File: config.mk
export PLATFORM = asap7
export DESIGN_NAME = sum_window_arb
export DESIGN_NICKNAME = d
export VERILOG_FILES = /design/src/rtl/sum_window_arb.sv
export SDC_FILE = /design/constraint.sdc
export NUM_CORES = 1
export LEC_CHECK = 0
export BUFFER_PORTS_ARGS = -buffer_cell BUFx3_ASAP7_75t_R
export CELL_PAD_IN_SITES_DETAIL_PLACEMENT = 2
export CELL_PAD_IN_SITES_GLOBAL_PLACEMENT = 2
export CORE_MARGIN = 1
export CORE_UTILIZATION = 25
export CORNER = TC
export DETAILED_ROUTE_END_ITERATION = 16
export GPL_TIMING_DRIVEN = 0
export PLACE_DENSITY = 0.53
export SYNTH_ARGS = -nofsm -noshare
export SYNTH_HDL_FRONTEND = slang
export SYNTH_SLANG_ARGS = --single-unit
File: constraint.sdc
# times in ps, capacitances in fF
create_clock -name clk -period 1110 [get_ports clk]
set_input_delay 55.5 -clock clk [delete_from_list [all_inputs] [get_ports clk]]
set_output_delay 55.5 -clock clk [all_outputs]
set_load 0.5 [all_outputs]
File: src/rtl/sum_window_arb.sv
// Two-channel sliding-window summer sharing one update path through a round-robin arbiter.
// Each channel keeps its own WIN-deep history and running sum. The admitted channel's new sum is registered for output.
module sum_window_arb #(
    parameter int DATA_W = 8,
    parameter int WIN    = 4,
    parameter int SUM_W  = DATA_W + $clog2(WIN)
) (
    input  logic              clk,
    input  logic              reset,
    input  logic [DATA_W-1:0] in0,
    input  logic              in0_valid,
    output logic              in0_ready,
    input  logic              clr0,
    input  logic [DATA_W-1:0] in1,
    input  logic              in1_valid,
    output logic              in1_ready,
    input  logic              clr1,
    output logic [SUM_W-1:0]  out_sum,
    output logic              out_ch,
    output logic              out_valid
);

    logic [DATA_W-1:0] din [2];
    logic [1:0]        clr;
    logic [1:0]        elig;
    logic [1:0]        grant;

    logic [DATA_W-1:0] hist_q [2][WIN];
    logic [DATA_W-1:0] hist_d [2][WIN];
    logic [SUM_W-1:0]  sum_q  [2];
    logic [SUM_W-1:0]  sum_d  [2];
    logic              last_grant_q, last_grant_d;
    logic [SUM_W-1:0]  out_sum_q, out_sum_d;
    logic              out_ch_q, out_ch_d;
    logic              out_valid_q, out_valid_d;

    assign din[0] = in0;
    assign din[1] = in1;
    assign clr    = {clr1, clr0};
    assign elig   = {in1_valid & ~clr1, in0_valid & ~clr0};

    // A clearing channel is never eligible, so clear always wins over a transfer.
    always_comb begin
        grant = 2'b00;
        case (elig)
            2'b01:   grant = 2'b01;
            2'b10:   grant = 2'b10;
            2'b11:   grant = last_grant_q ? 2'b01 : 2'b10;
            default: grant = 2'b00;
        endcase
    end

    assign in0_ready = grant[0];
    assign in1_ready = grant[1];

    // Sums are updated incrementally: add the newcomer, drop the oldest sample.
    always_comb begin
        hist_d       = hist_q;
        sum_d        = sum_q;
        last_grant_d = last_grant_q;
        out_sum_d    = out_sum_q;
        out_ch_d     = out_ch_q;
        out_valid_d  = 1'b0;
        for (int c = 0; c < 2; c++) begin
            if (clr[c]) begin
                for (int i = 0; i < WIN; i++) begin
                    hist_d[c][i] = '0;
                end
                sum_d[c] = '0;
            end else if (grant[c]) begin
                for (int i = WIN - 1; i > 0; i--) begin
                    hist_d[c][i] = hist_q[c][i-1];
                end
                hist_d[c][0] = din[c];
                sum_d[c] = sum_q[c] + SUM_W'(din[c]) - SUM_W'(hist_q[c][WIN-1]);
            end
        end
        if (grant != 2'b00) begin
            last_grant_d = grant[1];
            out_ch_d     = grant[1];
            out_sum_d    = grant[1] ? sum_d[1] : sum_d[0];
            out_valid_d  = 1'b1;
        end
    end

    always_ff @(posedge clk or negedge reset) begin
        if (!reset) begin
            for (int c = 0; c < 2; c++) begin
                for (int i = 0; i < WIN; i++) begin
                    hist_q[c][i] <= '0;
                end
                sum_q[c] <= '0;
            end
            last_grant_q <= 1'b1;
            out_sum_q    <= '0;
            out_ch_q     <= 1'b0;
            out_valid_q  <= 1'b0;
        end else begin
            hist_q       <= hist_d;
            sum_q        <= sum_d;
            last_grant_q <= last_grant_d;
            out_sum_q    <= out_sum_d;
            out_ch_q     <= out_ch_d;
            out_valid_q  <= out_valid_d;
        end
    end

    assign out_sum   = out_sum_q;
    assign out_ch    = out_ch_q;
    assign out_valid = out_valid_q;

endmodule

==> results of run 1 <==
==> cell type report <==
type | count | area (sq um) | share of cell area [%]
multi-input combinational | 328 | 37.6 | 40.3
sequential | 97 | 36.8 | 39.4
tie | 97 | 4.24 | 4.55
timing repair buffer | 38 | 3.88 | 4.16
tap | 130 | 3.79 | 4.06
inverter | 63 | 2.80 | 3.00
buffer | 30 | 2.30 | 2.47
clock buffer | 12 | 1.53 | 1.64
clock inverter | 4 | 0.379 | 0.406
==> through the flow <==
stage / hold slack [ps] / std cells / setup slack, ps
2_1_floorplan: 28.8 / 615 / 670
3_3_place_gp: 54.9 / 779 / 625
3_5_place_dp: 55.1 / 781 / 622
4_1_cts: 1.95 / 798 / 628
5_1_grt: 1.45 / 799 / 617
6_report: 5.96 / 799 / 637
==> critical path, stage by stage (launching register included) <==
cell	delay [ps]
DFFASRHQNx1	65
INVx1	17
FAx1	78
FAx1	55
FAx1	40
MAJx2	40
MAJx2	31
MAJx2	32
OA31x2	27
XNOR2x1	22
AO21x1	24
OA33x2	36
==> layout by cell type, fill, tap and decap left out, drive strengths merged, types with 2 or more instances in the layout <==
cell,netlist,final
AND3,13,13
OA211,6,6
OR3,73,73
NOR2,8,8
AO21,26,26
MAJ,12,12
INV,63,67
AOI211,2,2
XOR2,15,15
BUF,30,80
OR2,8,8
XNOR2,13,13
NAND2,9,9
FA,17,17
AOI21,3,3
AND2,13,13
AO211,2,2
OA21,16,16
AOI22,2,2
TIEHI,1,97
AO32,7,7
OAI21,72,72
DFFASRHQN,97,97
==> sequential cells by signal, summed over array words and instances (netlist names) <==
name	flops
last_grant_q	1
out_ch	1
sum_q	20
hist_q	64
out_valid	1
out_sum	10
==> how the worst min path moves through the flow <==
stage                                    end  slack, ps
floorplan           last_grant_q$_DFFE_PN1P_         29
global placement      hist_q[41]$_DFFE_PN0P_         55
detailed placement    hist_q[12]$_DFFE_PN0P_         55
CTS                   hist_q[24]$_DFFE_PN0P_          2
global route          hist_q[54]$_DFFE_PN0P_          1
finish                hist_q[54]$_DFFE_PN0P_          6
==> logic make-up after synthesis <==
family	count (synthesis)	synth area share, %
DFF	97	46.2
xor gates and xnor gates	28	5.67
buffers and inverters	93	6.42
other	1	0.0550
AOI/OAI and AO/OA	143	20.7
adders and majority gates	29	6.34
and+or+nand+nor	128	14.5
==> where the power goes <==
| group | internal (uW) | switching, uW |
|---|---|---|
| Combinational | 89.2 | 83.5 |
| Clock | 28.0 | 38.5 |
| Sequential | 90.5 | 9.95 |
==> timing repair <==
| item | CTS | global route |
|---|---|---|
| setup endpoints to repair | 0 | 0 |
| hold buffers | 1 | 1 |
| hold endpoints to repair | 27 | 1 |
==> per-layer routing <==
metal | global-route usage (%) | vias to the layer above | part of all wire, % | wire, um
M1 | - | 1908 | - | -
M5 | 1.43 | 0 | 2.1 | 39
M2 | 13.5 | 3129 | 42 | 785
M4 | 1.37 | 35 | 2.9 | 55
M7 | 0 | - | 0 | 0
M3 | 13.1 | 129 | 53 | 1010
M6 | 0 | 0 | 0 | 0
==> summary.txt, run 1 <==
Routing
  • Via-to-Cell Ratio: 6.51
  • DR vias: 5,201
  • Drt wl/cell: 2.37 um
  • Final ANT Viol Nets: 0
  • DRT iter0 DRCs: 111
  • Initial DRT Pass Iterations: 4
  • Drt drc: 0
  • Total wire length: 1890 um

STA
  • Setup TNS: 0 ps
  • Endpoints failing setup: 0
  • Final period util: 42.6%
  • RSZ-0062 raised after global routing: no
  • Post-layout min period: roughly 470 ps
  • Slew Limit Fails: 0
  • Relative slew slack: 45.5%
  • FMAX: 2110 MHz
  • Layout Skew: 5.71 ps
  • Final Hold Viols: 0
  • Worst-margin pin slew: 175 ps

Yosys
  • Leading area contributor after synthesis: DFFASRHQNx1
  • #FFs+latches synth: 97
  • Synth top area cells: DFFASRHQNx1, OAI21x1, OR3x1
  • Count leader, synth: DFFASRHQNx1
  • Seq/Total Area, Yosys: 46.2%
  • FFs w/ async S/R, synth: 100%
  • Mean Syn Cell Area: about 0.15 sq um
  • Netlist Area Pre-Place: 79.5 sq um
  • Synth top area share: 46.2%
  • Warnings, synthesis: 1
  • Cell variety after synth: 42
  • Synth top cells by count: DFFASRHQNx1, OR3x1, OAI21x1
  • Cells after Synth: 519
  • Synth Flop Type: DFFASRHQNx1

Setup path
  • Reg2reg setup slack: 637 ps
  • Critical Path End: out_sum[9]$_DFFE_PN0P_
  • Crit. Startpoint: hist_q[1]$_DFFE_PN0P_
  • WP data required: between 1000 and 1500 ps
  • R2r startpoint: hist_q[1]$_DFFE_PN0P_
  • Crit Path Max Fanout: 3
  • Worst reg2reg endpoint: out_sum[9]$_DFFE_PN0P_
  • Crit end category: register
  • Worst Path Arrival: 538 ps
  • Startpoint Class: register
  • Setup CP Type: register to register
  • Reg2reg path depth: 11

Finish
  • Design Area, Final: between 90 and 100 sq um
  • Fraction of layout cells with a size suffix above 1: 26.9%
  • Antenna Cells: 0
  • # fillers: 1,620
  • Post-Route Utilization: 29.9%
  • Nets@finish: 703
  • Area delta synth->final: 17.3%

Clocking
  • Clk slew on worst S/H paths: 32 ps
  • CTS Root Cell: BUFx4
  • Insertion delay to the later sink of the worst-skew pair: 70 ps
  • Postcts setup bufs: 0
  • H-tree levels: 3
  • Clock sink count: 97
  • Cts repair resizes: 0
  • CTS tree: built
  • Clk buf depth: 2
  • Inserted Clock Buffers: 9

Floorplan
  • Die Footprint: 393 sq um
  • Initial Utilization: between 20 and 30%
  • Total core area: 312 sq um
  • I/O pins: 36
  • Core Rows: 65
  • Die width: 19.8 um
  • Chip Height: 19.8 um

Pwr
  • Peak VDD IR: approximately 0.00065 V
  • Overall power: 340 uW
  • Pleak: 0.0589 uW
  • Power per cell area: around 3600 nW/um^2

Worst hold path
  • Worst min-delay path category: primary input to async pin

Placement
  • GPL Wtd Cong: 0.532
  • Detailed placement HPWL: between 1000 and 1500 um
  • PortBufs: 34
  • Placed Area: 91.2 sq um

Global routing
  • Vias in the first global route: a little over 5,000
  • Global-route wire length before repair: 2910 um
  • Largest net degree at the start of global routing: 36
  • Tot GR Track Use: between 6 and 7%
  • Global route overflow: 0

Run
  • Maximum capacitance violations: 0

Run status
  • Status: completed
(Power assumes the default switching activity.)
==> inputs of run 2 (changes only) <==
--- a/config.mk
+++ b/config.mk
@@ -5,6 +5,7 @@
 export SDC_FILE = /design/constraint.sdc
 export NUM_CORES = 1
 export LEC_CHECK = 0
+export ABC_AREA = 1
 export BUFFER_PORTS_ARGS = -buffer_cell BUFx3_ASAP7_75t_R
 export CELL_PAD_IN_SITES_DETAIL_PLACEMENT = 2
 export CELL_PAD_IN_SITES_GLOBAL_PLACEMENT = 2
@@ -13,7 +14,7 @@
 export CORNER = TC
 export DETAILED_ROUTE_END_ITERATION = 16
 export GPL_TIMING_DRIVEN = 0
-export PLACE_DENSITY = 0.53
+export PLACE_DENSITY = 0.56
 export SYNTH_ARGS = -nofsm -noshare
 export SYNTH_HDL_FRONTEND = slang
 export SYNTH_SLANG_ARGS = --single-unit
==> constraint.sdc (replaced) <==
# times in ps, capacitances in fF
create_clock -name clk -period 388 [get_ports clk]
set_input_delay 19.4 -clock clk [delete_from_list [all_inputs] [get_ports clk]]
set_output_delay 19.4 -clock clk [all_outputs]
set_load 0.5 [all_outputs]
==> summary.txt, run 2 <==
Run status
  • Status: completed (unchanged)

Routing
  • DR vias: 5,214 (was 5,201)
  • Drt wl/cell: 2.10 um (was 2.37 um)
  • Via-to-Cell Ratio: 6.19 (was 6.51)
  • Total wire length: 1770 um (was 1890 um)
  • Initial DRT Pass Iterations: 6 (was 4)
  • DR WL M3: 942 um (was 1010 um)
  • Drt drc: 0 (unchanged)
  • DRT iter0 DRCs: 110 (was 111)
  • WL M4: 56 um (was 55 um)
  • Final ANT Viol Nets: 0 (unchanged)
  • DRT M2 WL: 732 um (was 785 um)

Yosys
  • Count leader, synth: INVx1 (was DFFASRHQNx1)
  • Cell variety after synth: 30 (was 42)
  • Synth Flop Type: DFFASRHQNx1 (unchanged)
  • Cells after Synth: 512 (was 519)
  • Seq/Total Area, Yosys: 48.9% (was 46.2%)
  • Synth top area share: 48.9% (was 46.2%)
  • FFs w/ async S/R, synth: 100% (unchanged)
  • Netlist Area Pre-Place: 75.2 sq um (was 79.5 sq um)
  • Leading area contributor after synthesis: DFFASRHQNx1 (unchanged)
  • Mean Syn Cell Area: 0.147 sq um (was 0.153 sq um)
  • #FFs+latches synth: 97 (unchanged)
  • Synth top cells by count: INVx1, DFFASRHQNx1, AO32x1 (was DFFASRHQNx1, OR3x1, OAI21x1)
  • Warnings, synthesis: 1 (unchanged)
  • Synth top area cells: DFFASRHQNx1, AO32x1, INVx1 (was DFFASRHQNx1, OAI21x1, OR3x1)

Floorplan
  • Total core area: 294 sq um (was 312 sq um)
  • Die width: 19.3 um (was 19.8 um)
  • Initial Utilization: 25.6% (was 25.5%)
  • I/O pins: 36 (unchanged)
  • Die Footprint: 374 sq um (was 393 sq um)
  • Chip Height: 19.3 um (was 19.8 um)
  • Core Rows: 63 (was 65)

STA
  • Relative slew slack: 56.9% (was 45.5%)
  • Slew Limit Fails: 0 (unchanged)
  • Layout Skew: 5.95 ps (was 5.71 ps)
  • RSZ-0062 raised after global routing: yes (was no)
  • Post-layout min period: 387 ps (was 473 ps)
  • FMAX: 2580 MHz (was 2110 MHz)
  • WHS: 3.97 ps (was 5.96 ps)
  • Final worst slack: 0.965 ps (was 637 ps)
  • Worst-margin pin slew: 138 ps (was 175 ps)
  • Endpoints failing setup: 0 (unchanged)
  • Final Hold Viols: 0 (unchanged)
  • Setup TNS: 0 ps (unchanged)
  • Final period util: 99.8% (was 42.6%)

Placement
  • PortBufs: 35 (was 34)
  • Detailed placement HPWL: 1340 um (was 1460 um)
  • GPL Wtd Cong: 0.524 (was 0.532)
  • Placed Area: 86.8 sq um (was 91.2 sq um)
  • Pre-CTS setup slack: -21.0 ps (was 622 ps)
  • Dpl cells: 771 (was 781)

Finish
  • Nets@finish: 751 (was 703)
  • Area delta synth->final: 23.4% (was 17.3%)
  • Multi-input gate area: 30.9 sq um (was 37.6 sq um)
  • Finished Layout Cells: 842 (was 799)
  • Design Area, Final: 92.8 sq um (was 93.3 sq um)
  • Register area: 36.8 sq um (unchanged)
  • Commonest non-fill, non-tap cell in the layout: INVx1
  • # fillers: 1,642 (was 1,620)
  • Most frequent cells in the layout: INVx1, DFFASRHQNx1, TIEHIx1 (was DFFASRHQNx1, TIEHIx1, OR3x1)
  • Most flop-heavy register: hist_q (unchanged)
  • Fraction of layout cells with a size suffix above 1: 28.4% (was 26.9%)
  • Max reg flops: 64 (unchanged)
  • Antenna Cells: 0 (unchanged)

Setup path
  • Worst Path Arrival: 440 ps (was 538 ps)
  • Startpoint Class: register (unchanged)
  • WP data required: 441 ps (was 1175 ps)
  • Crit end category: register (unchanged)
  • Setup CP Type: register to register (unchanged)
  • Crit Path Max Fanout: 4 (was 3)

Clocking
  • Insertion delay to the later sink of the worst-skew pair: 68 ps (was 70 ps)
  • H-tree levels: 3 (unchanged)
  • Inserted Clock Buffers: 9 (unchanged)
  • CTS tree: built (unchanged)
  • Clock sink count: 97 (unchanged)
  • CTS Root Cell: BUFx4 (unchanged)
  • Clk buf depth: 2 (unchanged)
  • Clk slew on worst S/H paths: 29 ps (was 32 ps)

Pwr
  • Peak VDD IR: 0.00231 V (was 0.000651 V)
  • Pleak: 0.0560 uW (was 0.0589 uW)
  • Power per cell area: 9420 nW/um^2 (was 3640 nW/um^2)

Global routing
  • Largest net degree at the start of global routing: 38 (was 36)
  • Vias in the first global route: 5,367 (was 5,198)
  • Global route overflow: 0 (unchanged)
  • Tot GR Track Use: 6.09% (was 6.08%)
  • Global-route wire length before repair: 2850 um (was 2910 um)

Worst hold path
  • Worst min-delay path category: primary input to register (was primary input to async pin)

Run
  • Maximum capacitance violations: 0 (unchanged)
[run 2: cell types whose count changed in the layout (fill, tap and decap cells not counted), sizes merged, moves of 7 or more]
cell / before / now
MAJ: 12 / 2
AO32: 7 / 65
AND3: 13 / 1
NAND2: 9 / 24
OAI21: 72 / 21
OR3: 73 / 3
BUF: 80 / 128
AOI21: 3 / 19
OA21: 16 / 6
XNOR2: 13 / 6
INV: 67 / 129
NOR2: 8 / 17
AND2: 13 / 30
[run 2: where the power goes]
part           total, uW  internal (uW)  switching, uW  leakage [uW]
combinational        423            205            218        0.0391
clock                179           76.1            103       0.00223
sequential           272            244           27.6        0.0147
[run 2: cells by family (layout without fill, tap and decap cells)]
group                    count (synthesis)  count (layout)  synth area share, %
AND/OR/NAND/NOR                         82              82                 10.3
other                                    1              97               0.0582
AO/OA/AOI/OAI                          146             146                 22.0
buffers and inverters                  149             257                 9.91
flip-flops                              97              97                 48.9
XOR/XNOR                                18              18                 3.84
adder cells (fa/ha/maj)                 19              19                 4.96
[run 2: worst paths after layout]
check                                    endpoint  slack, ps  depth (start not counted)                    from
max                        out_sum[7]$_DFFE_PN0P_          1                         10      sum_q[1]$_DFF_PN0_
min                           sum_q[13]$_DFF_PN0_          4                          4                    clr0
max reg2reg                out_sum[7]$_DFFE_PN0P_          1                         10      sum_q[1]$_DFF_PN0_
min reg2reg                hist_q[33]$_DFFE_PN0P_         52                          1  hist_q[41]$_DFFE_PN0P_
max in group asynchronous      sum_q[9]$_DFF_PN0_        311                          5                   reset
min in group asynchronous  hist_q[31]$_DFFE_PN0P_          7                          5                   reset
[run 2: stage by stage]
stage | utilization [%] | power, uW
2_1_floorplan | - | 616
6_report | 31.6 | 874
4_1_cts | 31.3 | 883
3_3_place_gp | 29.3 | 681
3_5_place_dp | 29.5 | 688
5_1_grt | 31.6 | 918
[run 2: cell type report]
cell class	instances	share of cell area, %
Buffer	23	1.93
Clock buffer	12	1.62
Clock inverter	3	0.283
Inverter	126	6.13
Multi-Input combinational cell	265	33.3
Sequential cell	97	39.6
Tap cell	126	3.96
Tie cell	97	4.57
Timing Repair Buffer	93	8.52
[run 2: timing repair]
item	in CTS	in global routing
hold endpoints to repair	53	6
hold buffers	42	6
pin swaps	10	3
setup endpoints to repair	8	9
setup buffers	5	3
resized for setup	2	0
[run 2: worst max-delay path, cell delays in order (launching register included)]
cell	delay, ps
DFFASRHQNx1	77
FAx1	66
FAx1	46
FAx1	28
INVx1	20
NOR2x1	15
OA21x2	31
AO21x1	24
XNOR2x2	29
AO21x1	23
OAI21x1	12
[run 2: metal layers]
layer	global-route usage (%)	part of all wire, %	up-vias
M7	0	0	-
M6	0	0	0
M5	1.43	1.9	0
M4	1.39	3.2	36
M3	13.3	53	101
M2	13.4	41	3122
M1	-	-	1955
==> inputs of run 3 (changes only) <==
--- a/config.mk
+++ b/config.mk
@@ -14,6 +14,7 @@
 export CORNER = TC
 export DETAILED_ROUTE_END_ITERATION = 16
 export GPL_TIMING_DRIVEN = 0
+export HOLD_SLACK_MARGIN = 6.0
 export PLACE_DENSITY = 0.56
 export SYNTH_ARGS = -nofsm -noshare
 export SYNTH_HDL_FRONTEND = slang
==> summary.txt, run 3 (synthesized netlist as in run 2, its figures left out) <==
Clocking
  • CTS tree: built (unchanged)
  • H-tree levels: 3 (unchanged)
  • Insertion delay to the later sink of the worst-skew pair: 68 ps (about the same)
  • CTS Root Cell: BUFx4 (unchanged)
  • Clock sink count: 97 (unchanged)
  • Clk slew on worst S/H paths: 31 ps (was 29 ps)
  • Clk buf depth: 2 (unchanged)
  • Inserted Clock Buffers: 9 (unchanged)

Floorplan
  • I/O pins: 36 (unchanged)
  • Core Rows: 63 (unchanged)
  • Initial Utilization: 25.6% (unchanged)
  • Die Footprint: 374 sq um (unchanged)
  • Total core area: 294 sq um (unchanged)
  • Die width: 19.3 um (unchanged)
  • Chip Height: 19.3 um (unchanged)

Run status
  • Status: completed (unchanged)

Global routing
  • GRT busiest layer: M2 (unchanged)
  • Tot GR Track Use: 6.16% (was 6.09%)
  • M2 usage: 13.7% (was 13.4%)
  • Global-route wire length before repair: 2870 um (was 2850 um)
  • GR Layer Usage M3: 13.4% (was 13.3%)
  • Largest net degree at the start of global routing: 38 (unchanged)
  • Vias in the first global route: 5,409 (was 5,367)
  • Routing usage on M4: 1.38% (was 1.39%)
  • Global route overflow: 0 (unchanged)

Pwr
  • Overall power: 876 uW (was 874 uW)
  • Peak VDD IR: 0.00232 V (was 0.00231 V)
  • Power per cell area: 9390 nW/um^2 (was 9420 nW/um^2)
  • Pleak: 0.0568 uW (was 0.0560 uW)

Setup path
  • WP data required: 438 ps (was 441 ps)
  • CP max stage delay: 65 ps (was 77 ps)
  • Crit end category: register (unchanged)
  • Bufs and invs on worst path: 2 (was 1)
  • Startpoint Class: register (unchanged)
  • Most used cell, CP: FAx1 (unchanged)
  • Kind of cell adding the most delay to the critical path: adder cells (unchanged)
  • Crit Path Max Fanout: 4 (unchanged)
  • Setup CP Type: register to register (unchanged)
  • Slowest CP cell: DFFASRHQNx1 (unchanged)
  • Worst Path Arrival: 435 ps (was 440 ps)
  • Worst path cell trace: INVx2 > FAx1 > FAx1 > FAx1 > INVx1 > NOR2x1 > OA21x2 > AO21x1 > XNOR2x2 > AO21x1 > OAI21x1 (was FAx1 > FAx1 > FAx1 > INVx1 > NOR2x1 > OA21x2 > AO21x1 > XNOR2x2 > AO21x1 > OAI21x1)

Finish
  • Register area: 36.8 sq um (unchanged)
  • Area delta synth->final: 24.0% (was 23.4%)
  • Nets@finish: 758 (was 751)
  • Most frequent cells in the layout: INVx1, DFFASRHQNx1, TIEHIx1 (unchanged)
  • Design Area, Final: 93.3 sq um (was 92.8 sq um)
  • Multi-input gate area: 30.9 sq um (unchanged)
  • Most flop-heavy register: hist_q (unchanged)
  • Finished Layout Cells: 849 (was 842)
  • Max reg flops: 64 (unchanged)
  • Fraction of layout cells with a size suffix above 1: 29.0% (was 28.4%)
  • # fillers: 1,635 (was 1,642)
  • Antenna Cells: 0 (unchanged)
  • Commonest non-fill, non-tap cell in the layout: INVx1 (unchanged)

Placement
  • Dpl cells: 771 (unchanged)
  • Placed Area: 86.8 sq um (unchanged)
  • Detailed placement HPWL: 1340 um (unchanged)
  • GPL Wtd Cong: 0.524 (unchanged)
  • PortBufs: 35 (unchanged)

STA
  • Setup TNS: 0 ps (unchanged)
  • Slew Limit Fails: 0 (unchanged)
  • FMAX: 2590 MHz (was 2580 MHz)
  • Endpoints failing setup: 0 (unchanged)
  • Post-layout min period: 386 ps (was 387 ps)
  • WHS: 10.9 ps (was 3.97 ps)
  • Layout Skew: 5.54 ps (was 5.95 ps)
  • Final period util: 99.4% (was 99.8%)
  • RSZ-0062 raised after global routing: yes (unchanged)
  • Final Hold Viols: 0 (unchanged)
  • Relative slew slack: 57.0% (was 56.9%)
  • Worst-margin pin slew: 138 ps (about the same)

Routing
  • DRT iter0 DRCs: 87 (was 110)
  • Drt drc: 0 (unchanged)
  • Initial DRT Pass Iterations: 3 (was 6)
  • Total wire length: 1780 um (was 1770 um)
  • Final ANT Viol Nets: 0 (unchanged)
  • DR vias: 5,289 (was 5,214)
  • Via-to-Cell Ratio: 6.23 (was 6.19)
  • Drt wl/cell: 2.10 um (about the same)

Run
  • Maximum capacitance violations: 0 (unchanged)

Worst hold path
  • Worst min-delay path category: primary input to register (unchanged)
run 3: cell count changes in the layout (fill, tap and decap cells not counted):
| cell | delta |
|---|---|
| BUFx2 | +7 |
run 3: path summary, 6_finish.rpt:
check	slack, ps	cells past startpoint	startpoint	to
worst max-delay path	2	11	hist_q[1]$_DFFE_PN0P_	out_sum[7]$_DFFE_PN0P_
worst min-delay path	11	4	clr1	hist_q[23]$_DFFE_PN0P_
worst max register to register	2	11	hist_q[1]$_DFFE_PN0P_	out_sum[7]$_DFFE_PN0P_
worst min register to register	52	1	hist_q[41]$_DFFE_PN0P_	hist_q[33]$_DFFE_PN0P_
max in group asynchronous	294	6	reset	sum_q[17]$_DFF_PN0_
min in group asynchronous	24	6	reset	hist_q[24]$_DFFE_PN0P_
run 3: worst min-delay path: cells and delay by family:
| family | cells | cell delay (ps) |
|---|---|---|
| simple gates | 1 | 19 |
| buf+inv | 2 | 30 |
| compound gates | 1 | 28 |
run 3: power by group:
group          internal [uW]  switching (uW)  total [uW]
Clock                   76.1             102         179
Combinational            206             219         425
Sequential               244            27.6         272
Total                    527             349         876
run 3: routing by layer:
layer | wire length (um) | up-vias
M2 | 736 | 3159
M6 | 0 | 0
M4 | 62 | 37
M5 | 34 | 0
M1 | - | 1969
M7 | 0 | -
M3 | 945 | 124
run 3: cell type report:
type                    instances  area share [%]
inverters                     126            6.10
multi-input cells             265            33.2
flip-flops and latches         97            39.4
clock buffers                  12            1.61
well taps                     126            3.94
repair buffers                100            9.02
clock inverters                 3           0.281
plain buffers                  23            1.92
tie cells                      97            4.55
run 3: repair_timing:
item / CTS / global route
hold buffers: 54 / 1
endpoints found under the setup margin: 8 / 9
setup buffers: 5 / 3
resized for setup: 2 / 0
hold endpoints to repair: 56 / 3
pin swaps: 10 / 3
run 3: metrics by stage:
stage / setup WS (ps) / util [%]
4_1_cts: -3.40 / 31.6
5_1_grt: -18.2 / 31.7
3_5_place_dp: -21.0 / 29.5
2_1_floorplan: 13.3 / -
6_report: 2.48 / 31.7
3_3_place_gp: -17.4 / 29.3
